$ cat config.mk
export PLATFORM = asap7
export DESIGN_NAME = bus_arbiter_flat
export DESIGN_NICKNAME = d
export VERILOG_FILES = /design/src/rtl/bus_arbiter_if.sv /design/src/rtl/bus_arbiter.sv /design/src/flat_wrapper.sv
export SDC_FILE = /design/constraint.sdc
export NUM_CORES = 1
export LEC_CHECK = 0
export BUFFER_PORTS_ARGS = -buffer_cell BUFx4_ASAP7_75t_R
export CORE_ASPECT_RATIO = 2
export CORE_MARGIN = 1
export CORE_UTILIZATION = 40
export CORNER = TC
export DETAILED_ROUTE_END_ITERATION = 8
export PLACE_DENSITY = 0.77
export SYNTH_ARGS = -nofsm -noshare
export SYNTH_HDL_FRONTEND = slang
export SYNTH_SLANG_ARGS = --single-unit
$ cat constraint.sdc
# times in ps, capacitances in fF
create_clock -name clock -period 294 [get_ports clock]
set_input_delay 58.8 -clock clock [delete_from_list [all_inputs] [get_ports clock]]
set_output_delay 58.8 -clock clock [all_outputs]
set_load 10 [all_outputs]
$ cat src/rtl/bus_arbiter_if.sv
// Request, downstream MemoryBus and response signals of bus_arbiter.
// master: the arbiter's view; slave: the surrounding requesters/interconnect.
interface bus_arbiter_if #(
   parameter int NUM_PORTS       = 4,
   parameter int DATA_WIDTH      = 24,
   parameter int ADDRESS_WIDTH   = 32,
   parameter int MASTER_ID_WIDTH = 8
);
   logic [NUM_PORTS*ADDRESS_WIDTH-1:0] reqAddress;
   logic [NUM_PORTS*DATA_WIDTH-1:0]    reqData;
   logic [NUM_PORTS-1:0]               reqWrite;
   logic [NUM_PORTS-1:0]               reqValid;
   logic [NUM_PORTS-1:0]               reqTaken;
   logic [DATA_WIDTH-1:0]              rspData;
   logic [NUM_PORTS-1:0]               rspValid;
   logic [NUM_PORTS-1:0]               rspTaken;
   logic [MASTER_ID_WIDTH-1:0]         msID;
   logic [ADDRESS_WIDTH-1:0]           msAddress;
   logic [DATA_WIDTH-1:0]              msData;
   logic                               msWrite;
   logic                               msValid;
   logic                               msTaken;
   logic [MASTER_ID_WIDTH-1:0]         smID;
   logic [DATA_WIDTH-1:0]              smData;
   logic                               smValid;
   logic                               smTaken;

   modport master (
      input  reqAddress, reqData, reqWrite, reqValid, rspTaken, msTaken, smID, smData, smValid,
      output reqTaken, rspData, rspValid, msID, msAddress, msData, msWrite, msValid, smTaken
   );

   modport slave (
      output reqAddress, reqData, reqWrite, reqValid, rspTaken, msTaken, smID, smData, smValid,
      input  reqTaken, rspData, rspValid, msID, msAddress, msData, msWrite, msValid, smTaken
   );
endinterface

$ cat src/rtl/bus_arbiter.sv
// Round-robin arbiter sharing one MemoryBus master port among NUM_PORTS
// requesters. Requests go through a one-entry output slice with the ID
// rewritten to BASE_ID+port; responses are routed back combinationally by ID.
// Optional: define BUS_ARB_STATS_EN to add per-port saturating grant counters.
module bus_arbiter #(
   parameter int NUM_PORTS       = 4,
   parameter int DATA_WIDTH      = 24,
   parameter int ADDRESS_WIDTH   = 32,
   parameter int MASTER_ID_WIDTH = 8,
   parameter int BASE_ID         = 8
) (
   input  logic                  clock,
   input  logic                  reset,
   bus_arbiter_if.master         bus,
   output logic                  idError
`ifdef BUS_ARB_STATS_EN
   ,
   output logic [NUM_PORTS*16-1:0] grantCount
`endif
);
   localparam int PW = (NUM_PORTS > 1) ? $clog2(NUM_PORTS) : 1;

   logic [PW-1:0] rrPointer;
   logic [PW-1:0] winner;
   logic          found;
   logic          load;
   logic          grant;

   // Slice may accept when empty or being drained this cycle; no grants in reset.
   assign load  = !bus.msValid || bus.msTaken;
   assign grant = load && found && reset;

   // Circular search for the first requesting port starting at rrPointer.
   always_comb begin
      found  = 1'b0;
      winner = rrPointer;
      for (int k = 0; k < NUM_PORTS; k++) begin
         int j;
         j = int'(rrPointer) + k;
         if (j >= NUM_PORTS) j = j - NUM_PORTS;
         if (!found && bus.reqValid[j]) begin
            found  = 1'b1;
            winner = PW'(j);
         end
      end
   end

   // One-hot accept to the winner only.
   always_comb begin
      bus.reqTaken = '0;
      if (grant) bus.reqTaken[winner] = 1'b1;
   end

   // Output slice and round-robin pointer; reset drops any buffered request.
   always_ff @(posedge clock or negedge reset) begin
      if (!reset) begin
         bus.msValid   <= 1'b0;
         bus.msID      <= '0;
         bus.msAddress <= '0;
         bus.msData    <= '0;
         bus.msWrite   <= 1'b0;
         rrPointer     <= '0;
      end else if (load) begin
         if (found) begin
            bus.msValid   <= 1'b1;
            bus.msID      <= MASTER_ID_WIDTH'(BASE_ID + int'(winner));
            bus.msAddress <= bus.reqAddress[int'(winner)*ADDRESS_WIDTH +: ADDRESS_WIDTH];
            bus.msData    <= bus.reqData[int'(winner)*DATA_WIDTH +: DATA_WIDTH];
            bus.msWrite   <= bus.reqWrite[winner];
            rrPointer     <= (int'(winner) == NUM_PORTS-1) ? '0 : winner + 1'b1;
         end else begin
            bus.msValid   <= 1'b0;
         end
      end
   end

   // Response routing: in-range IDs go to their port, others are drained.
   int            rspIdx;
   logic          inRange;
   logic [PW-1:0] rspSel;

   always_comb begin
      rspIdx       = int'(bus.smID) - BASE_ID;
      inRange      = (rspIdx >= 0) && (rspIdx < NUM_PORTS);
      rspSel       = rspIdx[PW-1:0];
      bus.rspData  = bus.smData;
      bus.rspValid = '0;
      bus.smTaken  = bus.smValid;
      if (inRange) begin
         bus.rspValid[rspSel] = bus.smValid;
         bus.smTaken          = bus.rspTaken[rspSel];
      end
   end

   // Sticky flag for responses whose ID matches no port.
   always_ff @(posedge clock or negedge reset) begin
      if (!reset)                        idError <= 1'b0;
      else if (bus.smValid && !inRange)  idError <= 1'b1;
   end

`ifdef BUS_ARB_STATS_EN
   logic [NUM_PORTS-1:0][15:0] cnt;

   for (genvar i = 0; i < NUM_PORTS; i++) begin : g_stat
      // Per-port grant counter, saturating at all-ones.
      always_ff @(posedge clock or negedge reset) begin
         if (!reset)
            cnt[i] <= '0;
         else if (grant && int'(winner) == i && cnt[i] != 16'hFFFF)
            cnt[i] <= cnt[i] + 16'd1;
      end
   end

   assign grantCount = cnt;
`endif

endmodule

$ cat src/flat_wrapper.sv
// flat-port wrapper written by rule: the top's interface ports become plain ports
module bus_arbiter_flat 
#(
   parameter int NUM_PORTS       = 4,
   parameter int DATA_WIDTH      = 24,
   parameter int ADDRESS_WIDTH   = 32,
   parameter int MASTER_ID_WIDTH = 8,
   parameter int BASE_ID         = 8
)
  (clock, reset, idError, bus_reqAddress, bus_reqData, bus_reqWrite, bus_reqValid, bus_rspTaken, bus_msTaken, bus_smID, bus_smData, bus_smValid, bus_reqTaken, bus_rspData, bus_rspValid, bus_msID, bus_msAddress, bus_msData, bus_msWrite, bus_msValid, bus_smTaken);
  bus_arbiter_if #(.NUM_PORTS(NUM_PORTS), .DATA_WIDTH(DATA_WIDTH), .ADDRESS_WIDTH(ADDRESS_WIDTH), .MASTER_ID_WIDTH(MASTER_ID_WIDTH)) bus_i ();
  input  logic clock;
  input  logic reset;
  output logic idError;
  input wire logic [$bits(bus_i.reqAddress)-1:0] bus_reqAddress;
  input wire logic [$bits(bus_i.reqData)-1:0] bus_reqData;
  input wire logic [$bits(bus_i.reqWrite)-1:0] bus_reqWrite;
  input wire logic [$bits(bus_i.reqValid)-1:0] bus_reqValid;
  input wire logic [$bits(bus_i.rspTaken)-1:0] bus_rspTaken;
  input wire logic [$bits(bus_i.msTaken)-1:0] bus_msTaken;
  input wire logic [$bits(bus_i.smID)-1:0] bus_smID;
  input wire logic [$bits(bus_i.smData)-1:0] bus_smData;
  input wire logic [$bits(bus_i.smValid)-1:0] bus_smValid;
  output wire logic [$bits(bus_i.reqTaken)-1:0] bus_reqTaken;
  output wire logic [$bits(bus_i.rspData)-1:0] bus_rspData;
  output wire logic [$bits(bus_i.rspValid)-1:0] bus_rspValid;
  output wire logic [$bits(bus_i.msID)-1:0] bus_msID;
  output wire logic [$bits(bus_i.msAddress)-1:0] bus_msAddress;
  output wire logic [$bits(bus_i.msData)-1:0] bus_msData;
  output wire logic [$bits(bus_i.msWrite)-1:0] bus_msWrite;
  output wire logic [$bits(bus_i.msValid)-1:0] bus_msValid;
  output wire logic [$bits(bus_i.smTaken)-1:0] bus_smTaken;
  assign bus_i.reqAddress = bus_reqAddress;
  assign bus_i.reqData = bus_reqData;
  assign bus_i.reqWrite = bus_reqWrite;
  assign bus_i.reqValid = bus_reqValid;
  assign bus_i.rspTaken = bus_rspTaken;
  assign bus_i.msTaken = bus_msTaken;
  assign bus_i.smID = bus_smID;
  assign bus_i.smData = bus_smData;
  assign bus_i.smValid = bus_smValid;
  assign bus_reqTaken = bus_i.reqTaken;
  assign bus_rspData = bus_i.rspData;
  assign bus_rspValid = bus_i.rspValid;
  assign bus_msID = bus_i.msID;
  assign bus_msAddress = bus_i.msAddress;
  assign bus_msData = bus_i.msData;
  assign bus_msWrite = bus_i.msWrite;
  assign bus_msValid = bus_i.msValid;
  assign bus_smTaken = bus_i.smTaken;
  bus_arbiter #(.NUM_PORTS(NUM_PORTS), .DATA_WIDTH(DATA_WIDTH), .ADDRESS_WIDTH(ADDRESS_WIDTH), .MASTER_ID_WIDTH(MASTER_ID_WIDTH), .BASE_ID(BASE_ID)) u_core (.clock(clock), .reset(reset), .bus(bus_i), .idError(idError));
endmodule
# After elaboration in Yosys (flattened, before gate mapping)
# Cells that the tools add are included.
# op_classes
n_mul	1
shifts	2
mux	37
add_sub_neg	10
n_bitwise	1
n_lt_le_gt_ge	14
eq_ne	1
reduce_logical	16
# op_table
op	n
< comparator 32 x 4 -> 1 bit (second input constant)	5
two-way mux 32 bit	4
indexed part select 128 x 8 -> 32 bit	1
>= comparator 32 x 4 -> 1 bit (second input constant)	3
indexed part select 96 x 32 -> 24 bit	1
subtractor 32 x 4 -> 32 bit (second input constant)	3
>= comparator 32 x 1 -> 1 bit (second input constant)	1
two-way mux 1 bit	18
binary-select mux 1 bit (select 2 bit)	6
two-way mux 2 bit	5
logical AND 1 bit	9
subtractor 8 x 4 -> 9 bit (second input constant)	1
two-way mux 4 bit	2
adder 2 x 2 -> 3 bit (second input constant)	2
< comparator 2 x 3 -> 1 bit (second input constant)	2
adder 4 x 2 -> 5 bit (first input constant)	1
logical NOT 1 bit	5
AND 4 bit	1
demux 1 bit (select 2 bit)	2
>= comparator 2 x 1 -> 1 bit (second input constant)	2
multiplier 2 x 2 -> 4 bit (second input constant)	1
subtractor 2 x 3 -> 4 bit (second input constant)	1
adder 2 x 1 -> 3 bit (second input constant)	1
>= comparator 2 x 3 -> 1 bit (second input constant)	1
4 further kinds	4
# word_totals
reg_bits	69
out_inout_bits	100
wordCells	89
in_bits	272

# Logic depth before layout (Yosys ltp)
# Gate-level depths: netlist of run 1.
# logic_depth
depth_word	20
ltp_mapped	9
ltp_nobuf	5

# Least setup slack after synthesis of run 1
# No wires, ideal clock.
# synth_path
path_kind	reg-to-output
startpoint	reg u_core.rrPointer[0]
endpoint	out bus_reqTaken[0]
arrival_time_ps	277.3
stages_incl_launch_ff	9
setup_slack_ps	-42.1
path_cell_list	DFFASRHQNx1 BUFx6f NOR3x1 OR3x1 BUFx6f OAI21x1 BUFx6f BUFx12f AND3x1
# synth_via
elab_chain_cells	20
word_cells_on_any_way	49
cone_classes	7 x add/sub; 6 x order compare; 27 x mux; 9 x reduce/logical
# synth_rtl
item	line	source
start, declared	bus_arbiter.sv:23	logic [PW-1:0] rrPointer;
start signal, assigned	bus_arbiter.sv:70	rrPointer <= (int'(winner) == NUM_PORTS-1) ? '0 : winner + 1'b1;
branches (longest 19 deep; another with subtractor 32 x 4 -> 32 bit)	n/a	
two-way mux 4 bit *	bus_arbiter.sv:51	if (grant) bus.reqTaken[winner] = 1'b1;
end, declared	flat_wrapper.sv:24	output wire logic [$bits(bus_i.reqTaken)-1:0] bus_reqTaken;
# Mark *: on every way between the ends. The select of a mux whose other input is x is not followed.

# Final worst setup path of run 1
# layout_path
startpoint	reg u_core.rrPointer[1]
endpoint	out bus_reqTaken[1]
# The elaborated chain is that of the path after synthesis.

==> impl_metrics.toml, run 1 <==
[status]
outcome = "complete, but fails checks"
violations = "setup timing"

[clock_network]
clk_latency_ps = 62
clk_pin_slew_ps = 22
clock_path_buffers = 2
cts_tree = "done"
cts_root_buffer = "BUFx4"
clock-sinks = 64
htreeDepth = 3
cts_buffers = 9

[routing]
drt_iter0_drc = 167
first_pass_iters = 4
wl_per_cell_um = 2.34
routed_wl_um = 2670
routed-wl-m4_um = 327
wl_m2_um = 734
vias = 7467
drtAntennaViolNets = 0
post-route-drc-count = 0
vias_per_cell = 6.55
wl_m3_um = 1330

[finish]
area_delta_synth_final_pct = 60.0
drive_above_1_share_pct = 68.4
fin_area_um2 = 126
nNetsFinal = 1262
diodes = 0
nFillCells = 1036
final_util_pct = 64.9
layout_common_cells = "319 x BUFx4, 175 x AND2x2, 73 x AO22x2, 72 x INVx1"
final_common_cell = "BUFx4"
stdcell_count = 1140

[sta]
rsz0062_at_grt = "true"
period_share_pct = 121
fmax_mhz = 2820
layout_setup_ws_ps = -60.5
drv_slew = 0
final-setup-viol-count = 64
max_slew_margin_pct = 70.5
hold_viol_final = 0
worstMarginPinSlew_ps = 94.3
fin_crit_ps = 355
clock_skew_ps = 3.81

[global_route]
grt_pass1_vias = 7587
grt_overflow_total = 0
grt_start_max_net_pins = 50
track_usage_pct = 12.5
grt_pass1_wl_um = 4010

[floorplan]
rows = 73
core_area_um2 = 195
num_io_pins = 372
dieArea_um2 = 261
fp.dieW_um = 11.9
chipHeight_um = 21.9
initial_utilization_pct = 40.6

[place]
dpl.hpwl_um = 1970
place.gp.congestion = 0.558
portBuffers = 318
post-place-ws_ps = -21.2
dpl_cell_area_um2 = 115
dp_cells = 1093

[critical_path]
crit_buf_inv = 2
critical_path_depth = 6
r2r-start = "u_core.rrPointer[1]$_DFFE_PN0P_"
crit_fanout = 4
r2r-end = "u_core.bus.msData[13]$_DFFE_PN0P_"
crit_slowest_cell = "DFFASRHQNx1"
crit_path_start_kind = "flip-flop"
rr_worst_depth = 9
cp.arrival_ps = 296
crit_chain = "BUFx3 > NAND2x1 > OA211x2 > OA21x2 > AND4x2 > BUFx6f"
critPathKind = "flip-flop to output port"
cp_top_family = "flip-flops"
endpoint_kind = "output port"
required_ps = 235
crit_path_start = "u_core.rrPointer[1]$_DFFE_PN0P_"
crit_path_end = "bus_reqTaken[1]"
slowest_delay_ps = 68
r2r_slack_ps = -38

[flow_run]
maxCapViolations = 0

[yosys]
yosys_warnings = 1
netlist_area_um2 = 79.0
synth_seq_cells = 64
avgSynthCellArea_um2 = 0.129
synth_cells = 612
seq_area_frac_synth_pct = 30.7
synth_cell_types = 28

[power_and_ir_drop]
vdd_drop_max_v = 0.00930
powerDensity_mw_per_mm2 = 20600
power_uw = 2600
leakagePower_uw = 0.109

[hold_path]
hold_class = "primary input to asynchronous set/reset pin"
-- cells in the mapped netlist --
cell type	number	area (µm²)
AND2x2	175	15.3
AND3x1	4	0.350
AND4x1	3	0.306
AO21x1	7	0.612
AO221x1	42	6.12
AO221x2	16	2.57
AO22x1	98	12.9
AO22x2	16	2.33
AOI21x1	3	0.350
AOI221x1	1	0.204
BUFx12f	7	1.84
BUFx2	72	5.25
BUFx3	3	0.262
BUFx6f	5	0.729
DFFASRHQNx1	64	24.3
INVx1	72	3.15
NAND2x1	2	0.175
NAND2x2	1	0.146
NOR2x1	1	0.0875
NOR3x1	3	0.481
OA211x2	3	0.350
OA21x2	2	0.204
OAI21x1	2	0.233
OR2x2	2	0.175
OR3x1	3	0.262
OR4x1	3	0.306
TIEHIx1	1	0.0437
TIELOx1	1	0.0437
-- area by class of cell --
| class | instances | area, µm² | share of cell area (%) |
|---|---|---|---|
| Tap cell | 146 | 4.26 | 3.37 |
| Multi-Input combinational cell | 387 | 44.8 | 35.4 |
| Clock buffer | 14 | 1.75 | 1.38 |
| Timing Repair Buffer | 387 | 45.1 | 35.7 |
| Sequential cell | 64 | 24.3 | 19.2 |
| Tie cell | 69 | 3.02 | 2.39 |
| Inverter | 72 | 3.15 | 2.49 |
| Clock inverter | 1 | 0.0875 | 0.0692 |
-- cell families (layout without fill, tap and decap cells) --
logic type	after synthesis	in the layout	synth area share, %
AO/OA/AOI/OAI	190	190	32.7
buffers and inverters	159	474	14.2
AND/OR/NAND/NOR	197	197	22.3
other	2	69	0.111
flip-flops	64	64	30.7
-- sequential cells by signal, summed over array words and instances, names as in the netlist --
name,flops
u_core.bus.msID,3
u_core.bus.msAddress,32
u_core.bus.msWrite,1
u_core.idError,1
u_core.bus.msData,24
u_core.bus.msValid,1
u_core.rrPointer,2
-- worst min path at each step --
stage	depth (start not counted)	endpoint	slack, ps	startpoint
CTS	2	u_core.bus.msAddress[8]$_DFFE_PN0P_	10	reset
finish	2	u_core.bus.msWrite$_DFFE_PN0P_	12	reset
detailed placement	1	u_core.bus.msID[3]$_DFFE_PN0P_	56	u_core.bus.msID[3]$_DFFE_PN0P_
global placement	1	u_core.bus.msID[3]$_DFFE_PN0P_	56	u_core.bus.msID[3]$_DFFE_PN0P_
global route	2	u_core.bus.msAddress[6]$_DFFE_PN0P_	7	reset
floorplan	0	u_core.bus.msAddress[0]$_DFFE_PN0P_	38	reset
-- power breakdown --
part,internal (µW),switching [µW]
combinational,929,998
sequential,431,37.1
clock,111,93.8
-- through the flow --
stage	hold WS [ps]	setup TNS, ps
CTS	9.72	-1649
global placement	55.9	-753
detailed placement	55.8	-910
global route	7.37	-2322
finish	12.4	-1886
floorplan	37.6	-42.2
-- layer usage --
layer / vias to the layer above / global-route usage, %
M1: 2810 / -
M2: 3819 / 21.9
M3: 591 / 26.3
M4: 243 / 4.81
M5: 4 / 8.02
M6: 0 / 0.0253
M7: - / 0
-- timing repair --
action | CTS | global route
setup endpoints to repair | 63 | 68
setup buffers | 11 | 4
resized for setup | 99 | 40
hold buffers | 1 | 0
pin swaps | 69 | 33
endpoints found under the hold margin | 9 | 0
gates cloned | 19 | 0
Power figures use the tool's default switching activity.
==> run 2: changes to the inputs <==
--- a/config.mk
+++ b/config.mk
@@ -11,7 +11,9 @@
 export CORE_UTILIZATION = 40
 export CORNER = TC
 export DETAILED_ROUTE_END_ITERATION = 8
+export GPL_TIMING_DRIVEN = 0
 export PLACE_DENSITY = 0.77
 export SYNTH_ARGS = -nofsm -noshare
 export SYNTH_HDL_FRONTEND = slang
 export SYNTH_SLANG_ARGS = --single-unit
+export TNS_END_PERCENT = 50
==> run 2 against run 1 <==
Against the previous run:
- the run still ends with setup timing unresolved
- setup slack worse by 24 ps
- hold slack got worse by 2.1 ps
- critical path depth did not move
- non-clock buffer count is 78 higher
- cell count rose by 6.9%
- combinational power up 6%
- design area up 5.8%
- routed wire length rose by 14%
- clock power up 10%
- sequential cell count unchanged
- global-route usage grew 0.69 points
- sequential share of layout area is 1.1 points lower
- critical path type unchanged
- critical endpoint is now bus_reqTaken[3]
==> impl_metrics.toml, run 2 (synthesis gave the netlist of run 1 again) <==
[status]
outcome = "complete, but fails checks"
violations = "setup timing"

[floorplan]
num_io_pins = 372
core_area_um2 = 195
chipHeight_um = 21.9
initial_utilization_pct = 40.6
dieArea_um2 = 261
rows = 73
fp.dieW_um = 11.9

[sta]
drv_slew = 0
period_share_pct = 129
layout_setup_ws_ps = -84.8
worstMarginPinSlew_ps = 207
fin_crit_ps = 379
final-setup-viol-count = 62
fmax_mhz = 2640
rsz0062_at_grt = "true"
max_slew_margin_pct = 35.2
hold_viol_final = 0
clock_skew_ps = 3.65
finalSetupTns_ps = -862

[critical_path]
endpoint_kind = "output port"
critPathKind = "flip-flop to output port"
crit_path_start_kind = "flip-flop"
r2r-end = "u_core.bus.msData[1]$_DFFE_PN0P_"
crit_path_start = "u_core.rrPointer[1]$_DFFE_PN0P_"
r2r_slack_ps = -17
crit_fanout = 5
r2r-start = "u_core.rrPointer[0]$_DFFE_PN0P_"
rr_worst_depth = 10
required_ps = 235
cp.arrival_ps = 320

[place]
dpl.hpwl_um = 2320
portBuffers = 341
post-place-ws_ps = -84.5
place.gp.congestion = 0.574

[finish]
nNetsFinal = 1340
diodes = 0
largest_reg_flops = 32
layout_common_cells = "342 x BUFx4, 169 x AND2x2, 72 x INVx1, 69 x AO22x2"
top_regs = "u_core.bus.msAddress: 32 flops, u_core.bus.msData: 24 flops, u_core.bus.msID: 3 flops"
area_delta_synth_final_pct = 69.3
drive_above_1_share_pct = 70.3
top_register = "u_core.bus.msAddress"
final_common_cell = "BUFx4"

[power_and_ir_drop]
p_int_uw = 1550
power_frac_clock_pct = 8.2
p_comb_share_pct = 74.7
leakagePower_uw = 0.118
swShare_pct = 43.6
seq_power_share_pct = 17.1
vdd_drop_max_v = 0.00852
p_switching_uw = 1200
powerDensity_mw_per_mm2 = 20500

[clock_network]
cts_tree = "done"
clk_latency_ps = 64
htreeDepth = 3
cts_buffers = 9
clk_pin_slew_ps = 22
clock_path_buffers = 2
cts_root_buffer = "BUFx4"
hold_buffers = 0
clock-sinks = 64

[routing]
vias_per_cell = 6.50
vias = 7922
first_pass_iters = 4
routed_wl_um = 3030
drtAntennaViolNets = 0
post-route-drc-count = 0
drt_iter0_drc = 124
wl_per_cell_um = 2.49

[global_route]
m4_usage_pct = 5.66
use_m2_pct = 21.9
grt_pass1_wl_um = 4180
grt_start_max_net_pins = 69
track_usage_pct = 13.2
grt_use_m3_pct = 28.2
grt-busiest-layer = "M3"
grt_overflow_total = 0
grt_pass1_vias = 7757

[hold_path]
hold_class = "primary input to asynchronous set/reset pin"

[flow_run]
maxCapViolations = 0
==> run 2: cell count changes in the layout (fill, tap and decap cells not counted), moves of 3 or more <==
| cell | before | now |
|---|---|---|
| AND2x4 | 0 | 6 |
| BUFx6f | 17 | 26 |
| BUFx4f | 2 | 8 |
| BUFx12f | 25 | 31 |
| BUFx16f | 3 | 0 |
| BUFx4 | 319 | 342 |
| BUFx3 | 26 | 15 |
| BUFx2 | 2 | 54 |
| AO22x2 | 73 | 69 |
| AO22x1 | 41 | 45 |
| AND2x2 | 175 | 169 |
==> run 2: critical path, stage by stage (launching register included) <==
cell	delay (ps)
DFFASRHQNx1	76
OR3x1	37
OA211x2	43
NOR3x2	18
BUFx6f	23
AND4x2	33
BUFx6f	24
==> run 2: what timing repair did <==
action / in CTS / in global routing
setup buffers: 15 / 9
hold endpoints to repair: 0 / 0
setup endpoints to repair: 64 / 66
gates resized for setup: 66 / 135
pin swaps: 9 / 50
cloned: 4 / 14
==> run 2: metal layers <==
| layer | share of wire [%] | wire [µm] |
|---|---|---|
| M2 | 27 | 808 |
| M3 | 52 | 1560 |
| M4 | 12 | 368 |
| M5 | 9.6 | 290 |
| M6 | 0 | 0 |
| M7 | 0 | 0 |
==> run 2: cell type report <==
type	instances	area [µm²]
tie cells	69	3.02
repair buffers	380	41.7
inverters	72	3.15
fillers	1040	61.0
flip-flops and latches	64	24.3
plain buffers	85	10.3
clock buffers	16	2.06
well taps	146	4.26
multi-input cells	387	45.0
==> run 2: worst max path at each step <==
stage | endpoint | slack (ps) | cells past startpoint
6_report | bus_reqTaken[3] | -85 | 6
3_5_place_dp | bus_reqTaken[2] | -85 | 7
3_3_place_gp | bus_reqTaken[2] | -82 | 7
2_1_floorplan | bus_reqTaken[0] | -14 | 8
5_1_grt | bus_reqTaken[3] | -94 | 6
4_1_cts | bus_reqTaken[3] | -82 | 6
==> run 2: stage by stage <==
step | instances | hold WS, ps | util [%] | total power, µW | instance area (µm²)
2_1_floorplan | 679 | 37.6 | - | 1710 | 82.4
3_3_place_gp | 1166 | 56.1 | 62.4 | 2160 | 121
3_5_place_dp | 1166 | 56.2 | 62.4 | 2170 | 121
4_1_cts | 1201 | 23.8 | 65.4 | 2510 | 127
5_1_grt | 1219 | 14.2 | 68.7 | 2820 | 134
6_report | 1219 | 10.4 | 68.7 | 2750 | 134
==> run 2: power groups by stage <==
stage | logic, µW | clock network [µW] | registers, µW
floorplan | 1240 | 0 | 473
global placement | 1690 | 0 | 476
detailed placement | 1690 | 0 | 477
CTS | 1820 | 225 | 469
global route | 2110 | 234 | 474
finish | 2050 | 225 | 469
==> run 3: changes to the inputs <==
--- a/config.mk
+++ b/config.mk
@@ -12,7 +12,7 @@
 export CORNER = TC
 export DETAILED_ROUTE_END_ITERATION = 8
 export GPL_TIMING_DRIVEN = 0
-export PLACE_DENSITY = 0.77
+export PLACE_DENSITY = 0.74
 export SYNTH_ARGS = -nofsm -noshare
 export SYNTH_HDL_FRONTEND = slang
 export SYNTH_SLANG_ARGS = --single-unit
==> constraint.sdc (replaced) <==
# times in ps, capacitances in fF
create_clock -name clock -period 410 [get_ports clock]
set_input_delay 82 -clock clock [delete_from_list [all_inputs] [get_ports clock]]
set_output_delay 82 -clock clock [all_outputs]
set_load 10 [all_outputs]
==> run 3 against run 2 <==
Against the previous run:
- the flow now finishes without violations
- hold slack better by 26 ps
- sequential share of layout area increased by 1.4 points
- clock power fell by 32%
- register-to-register slack better by 110 ps
- sequential power decreased by 28%
- routed wire length down 6.7%
- die area stayed put
- first-iteration DRC count is 6.5% higher
- setup slack improved by 95 ps
- combinational power shrank 40%
- core utilization shrank 5.0 points
- largest power group unchanged
==> impl_metrics.toml, run 3 (synthesis gave the netlist of run 1 again) <==
[finish]
largest_reg_flops = 32
final_util_pct = 63.7
layout_common_cells = "346 x BUFx4, 175 x AND2x2, 98 x AO22x1, 72 x INVx1, 70 x BUFx2"
top_regs = "u_core.bus.msAddress: 32 flops, u_core.bus.msData: 24 flops, u_core.bus.msID: 3 flops"
final_common_cell = "BUFx4"
area_delta_synth_final_pct = 57.0
fin_area_um2 = 124
drive_above_1_share_pct = 64.0
nFillCells = 1114
top_register = "u_core.bus.msAddress"
nNetsFinal = 1311
stdcell_count = 1190
diodes = 0

[global_route]
grt_pass1_vias = 7680
grt_start_max_net_pins = 69
grt_pass1_wl_um = 4150
grt_overflow_total = 0
track_usage_pct = 13.0

[critical_path]
crit_fanout = 10
crit_path_frequent_cell = "BUFx6f"
crit_buf_inv = 5
cp_top_family = "buffers and inverters"
required_ps = 328
crit_chain = "BUFx6f > NOR3x1 > OR3x1 > BUFx6f > OAI21x1 > BUFx6f > BUFx12f > AND3x1 > BUFx6f"
endpoint_kind = "output port"
crit_slowest_cell = "DFFASRHQNx1"
slowest_delay_ps = 62
critPathKind = "flip-flop to output port"
cp.arrival_ps = 318
crit_path_start_kind = "flip-flop"

[floorplan]
rows = 73
fp.dieW_um = 11.9
dieArea_um2 = 261
core_area_um2 = 195
num_io_pins = 372
chipHeight_um = 21.9
initial_utilization_pct = 40.6

[power_and_ir_drop]
leakagePower_uw = 0.100
vdd_drop_max_v = 0.00512
powerDensity_mw_per_mm2 = 13800
swShare_pct = 46.5
seq_power_share_pct = 19.6
p_comb_share_pct = 71.5
p_int_uw = 918
power_uw = 1720
p_switching_uw = 797
power_frac_clock_pct = 8.9

[hold_path]
hold_class = "primary input to asynchronous set/reset pin"

[sta]
drv_slew = 0
period_share_pct = 97.6
hold_viol_final = 0
fin_hold_ws_ps = 36.2
rsz0062_at_grt = "true"
fin_crit_ps = 400
final-setup-viol-count = 0
clock_skew_ps = 3.79
worstMarginPinSlew_ps = 209
fmax_mhz = 2500
max_slew_margin_pct = 34.8

[clock_network]
hold_buffers = 0
cts_root_buffer = "BUFx4"
clock_path_buffers = 2
clk_pin_slew_ps = 22
htreeDepth = 3
cts_buffers = 9
clk_latency_ps = 63
clock-sinks = 64
cts_tree = "done"

[place]
dp_cells = 1166
place.gp.congestion = 0.556
dpl_cell_area_um2 = 121
portBuffers = 341
dpl.hpwl_um = 2350

[status]
outcome = "finished clean"

[routing]
drtAntennaViolNets = 0
routed_wl_um = 2830
post-route-drc-count = 0
wl_per_cell_um = 2.37
first_pass_iters = 4
vias = 7604
vias_per_cell = 6.39
drt_iter0_drc = 132

[flow_run]
maxCapViolations = 0
-- run 3: changes by cell type in the layout (fill, tap and decap cells not counted), sizes merged --
cell,previous run,this run
BUF,481,451
INV,72,73
-- run 3: stage by stage --
step / setup TNS (ps) / worst slack [ps]
global route: -0.0896 / -0.0896
floorplan: 0 / 28.9
finish: 0 / 9.81
CTS: 0 / 1.37
global placement: -75.5 / -34.6
detailed placement: -72.7 / -33.9
-- run 3: routing by layer --
layer / global-route usage [%] / wire length [µm] / part of all wire [%]
M7: 0 / 0 / 0
M6: 0 / 0 / 0
M5: 7.90 / 273 / 9.7
M4: 5.83 / 354 / 13
M3: 27.9 / 1410 / 50
M2: 21.7 / 788 / 28
-- run 3: cell type report --
class	instances	area, µm²	share of cell area [%]
Buffer	85	8.00	6.45
Tap cell	146	4.26	3.43
Clock buffer	15	1.90	1.53
Multi-Input combinational cell	387	43.6	35.1
Timing Repair Buffer	351	35.8	28.9
Sequential cell	64	24.3	19.6
Inverter	72	3.15	2.54
Clock inverter	1	0.0729	0.0588
Tie cell	69	3.02	2.43
-- run 3: timing repair --
item | 4_1_cts | 5_1_grt
cloned | 0 | 0
setup buffers | 8 | 2
gates resized for setup | 10 | 1
pin swaps | 1 | 1
endpoints found under the setup margin | 4 | 4
-- run 3: worst paths after layout --
kind	to	cells after the start	startpoint	slack, ps
worst max-delay path	bus_reqTaken[0]	9	u_core.rrPointer[0]$_DFFE_PN0P_	10
worst min-delay path	u_core.bus.msData[21]$_DFFE_PN0P_	1	reset	36
worst max register to register	u_core.bus.msAddress[26]$_DFFE_PN0P_	10	u_core.rrPointer[0]$_DFFE_PN0P_	91
worst min register to register	u_core.bus.msID[3]$_DFFE_PN0P_	1	u_core.bus.msID[3]$_DFFE_PN0P_	55
max in group asynchronous	u_core.bus.msAddress[25]$_DFFE_PN0P_	1	reset	305
min in group clock	u_core.idError$_DFFE_PN0P_	2	bus_smValid	50
-- run 3: worst reg2reg max path: stages, from the launching register on --
cell         delay, ps
DFFASRHQNx1         62
BUFx6f              24
NOR3x1              12
OR3x1               31
BUFx6f              19
BUFx3               27
BUFx12f             29
BUFx3               27
AND2x2              23
AO22x1              29
AO221x1             30
-- run 3: power groups by stage --
stage	sequential (µW)	combinational (µW)	clock [µW]
after floorplan	339	882	0
after global placement	342	1210	0
after detailed placement	343	1210	0
after CTS	337	1230	153
after global routing	340	1270	159
final	336	1230	153
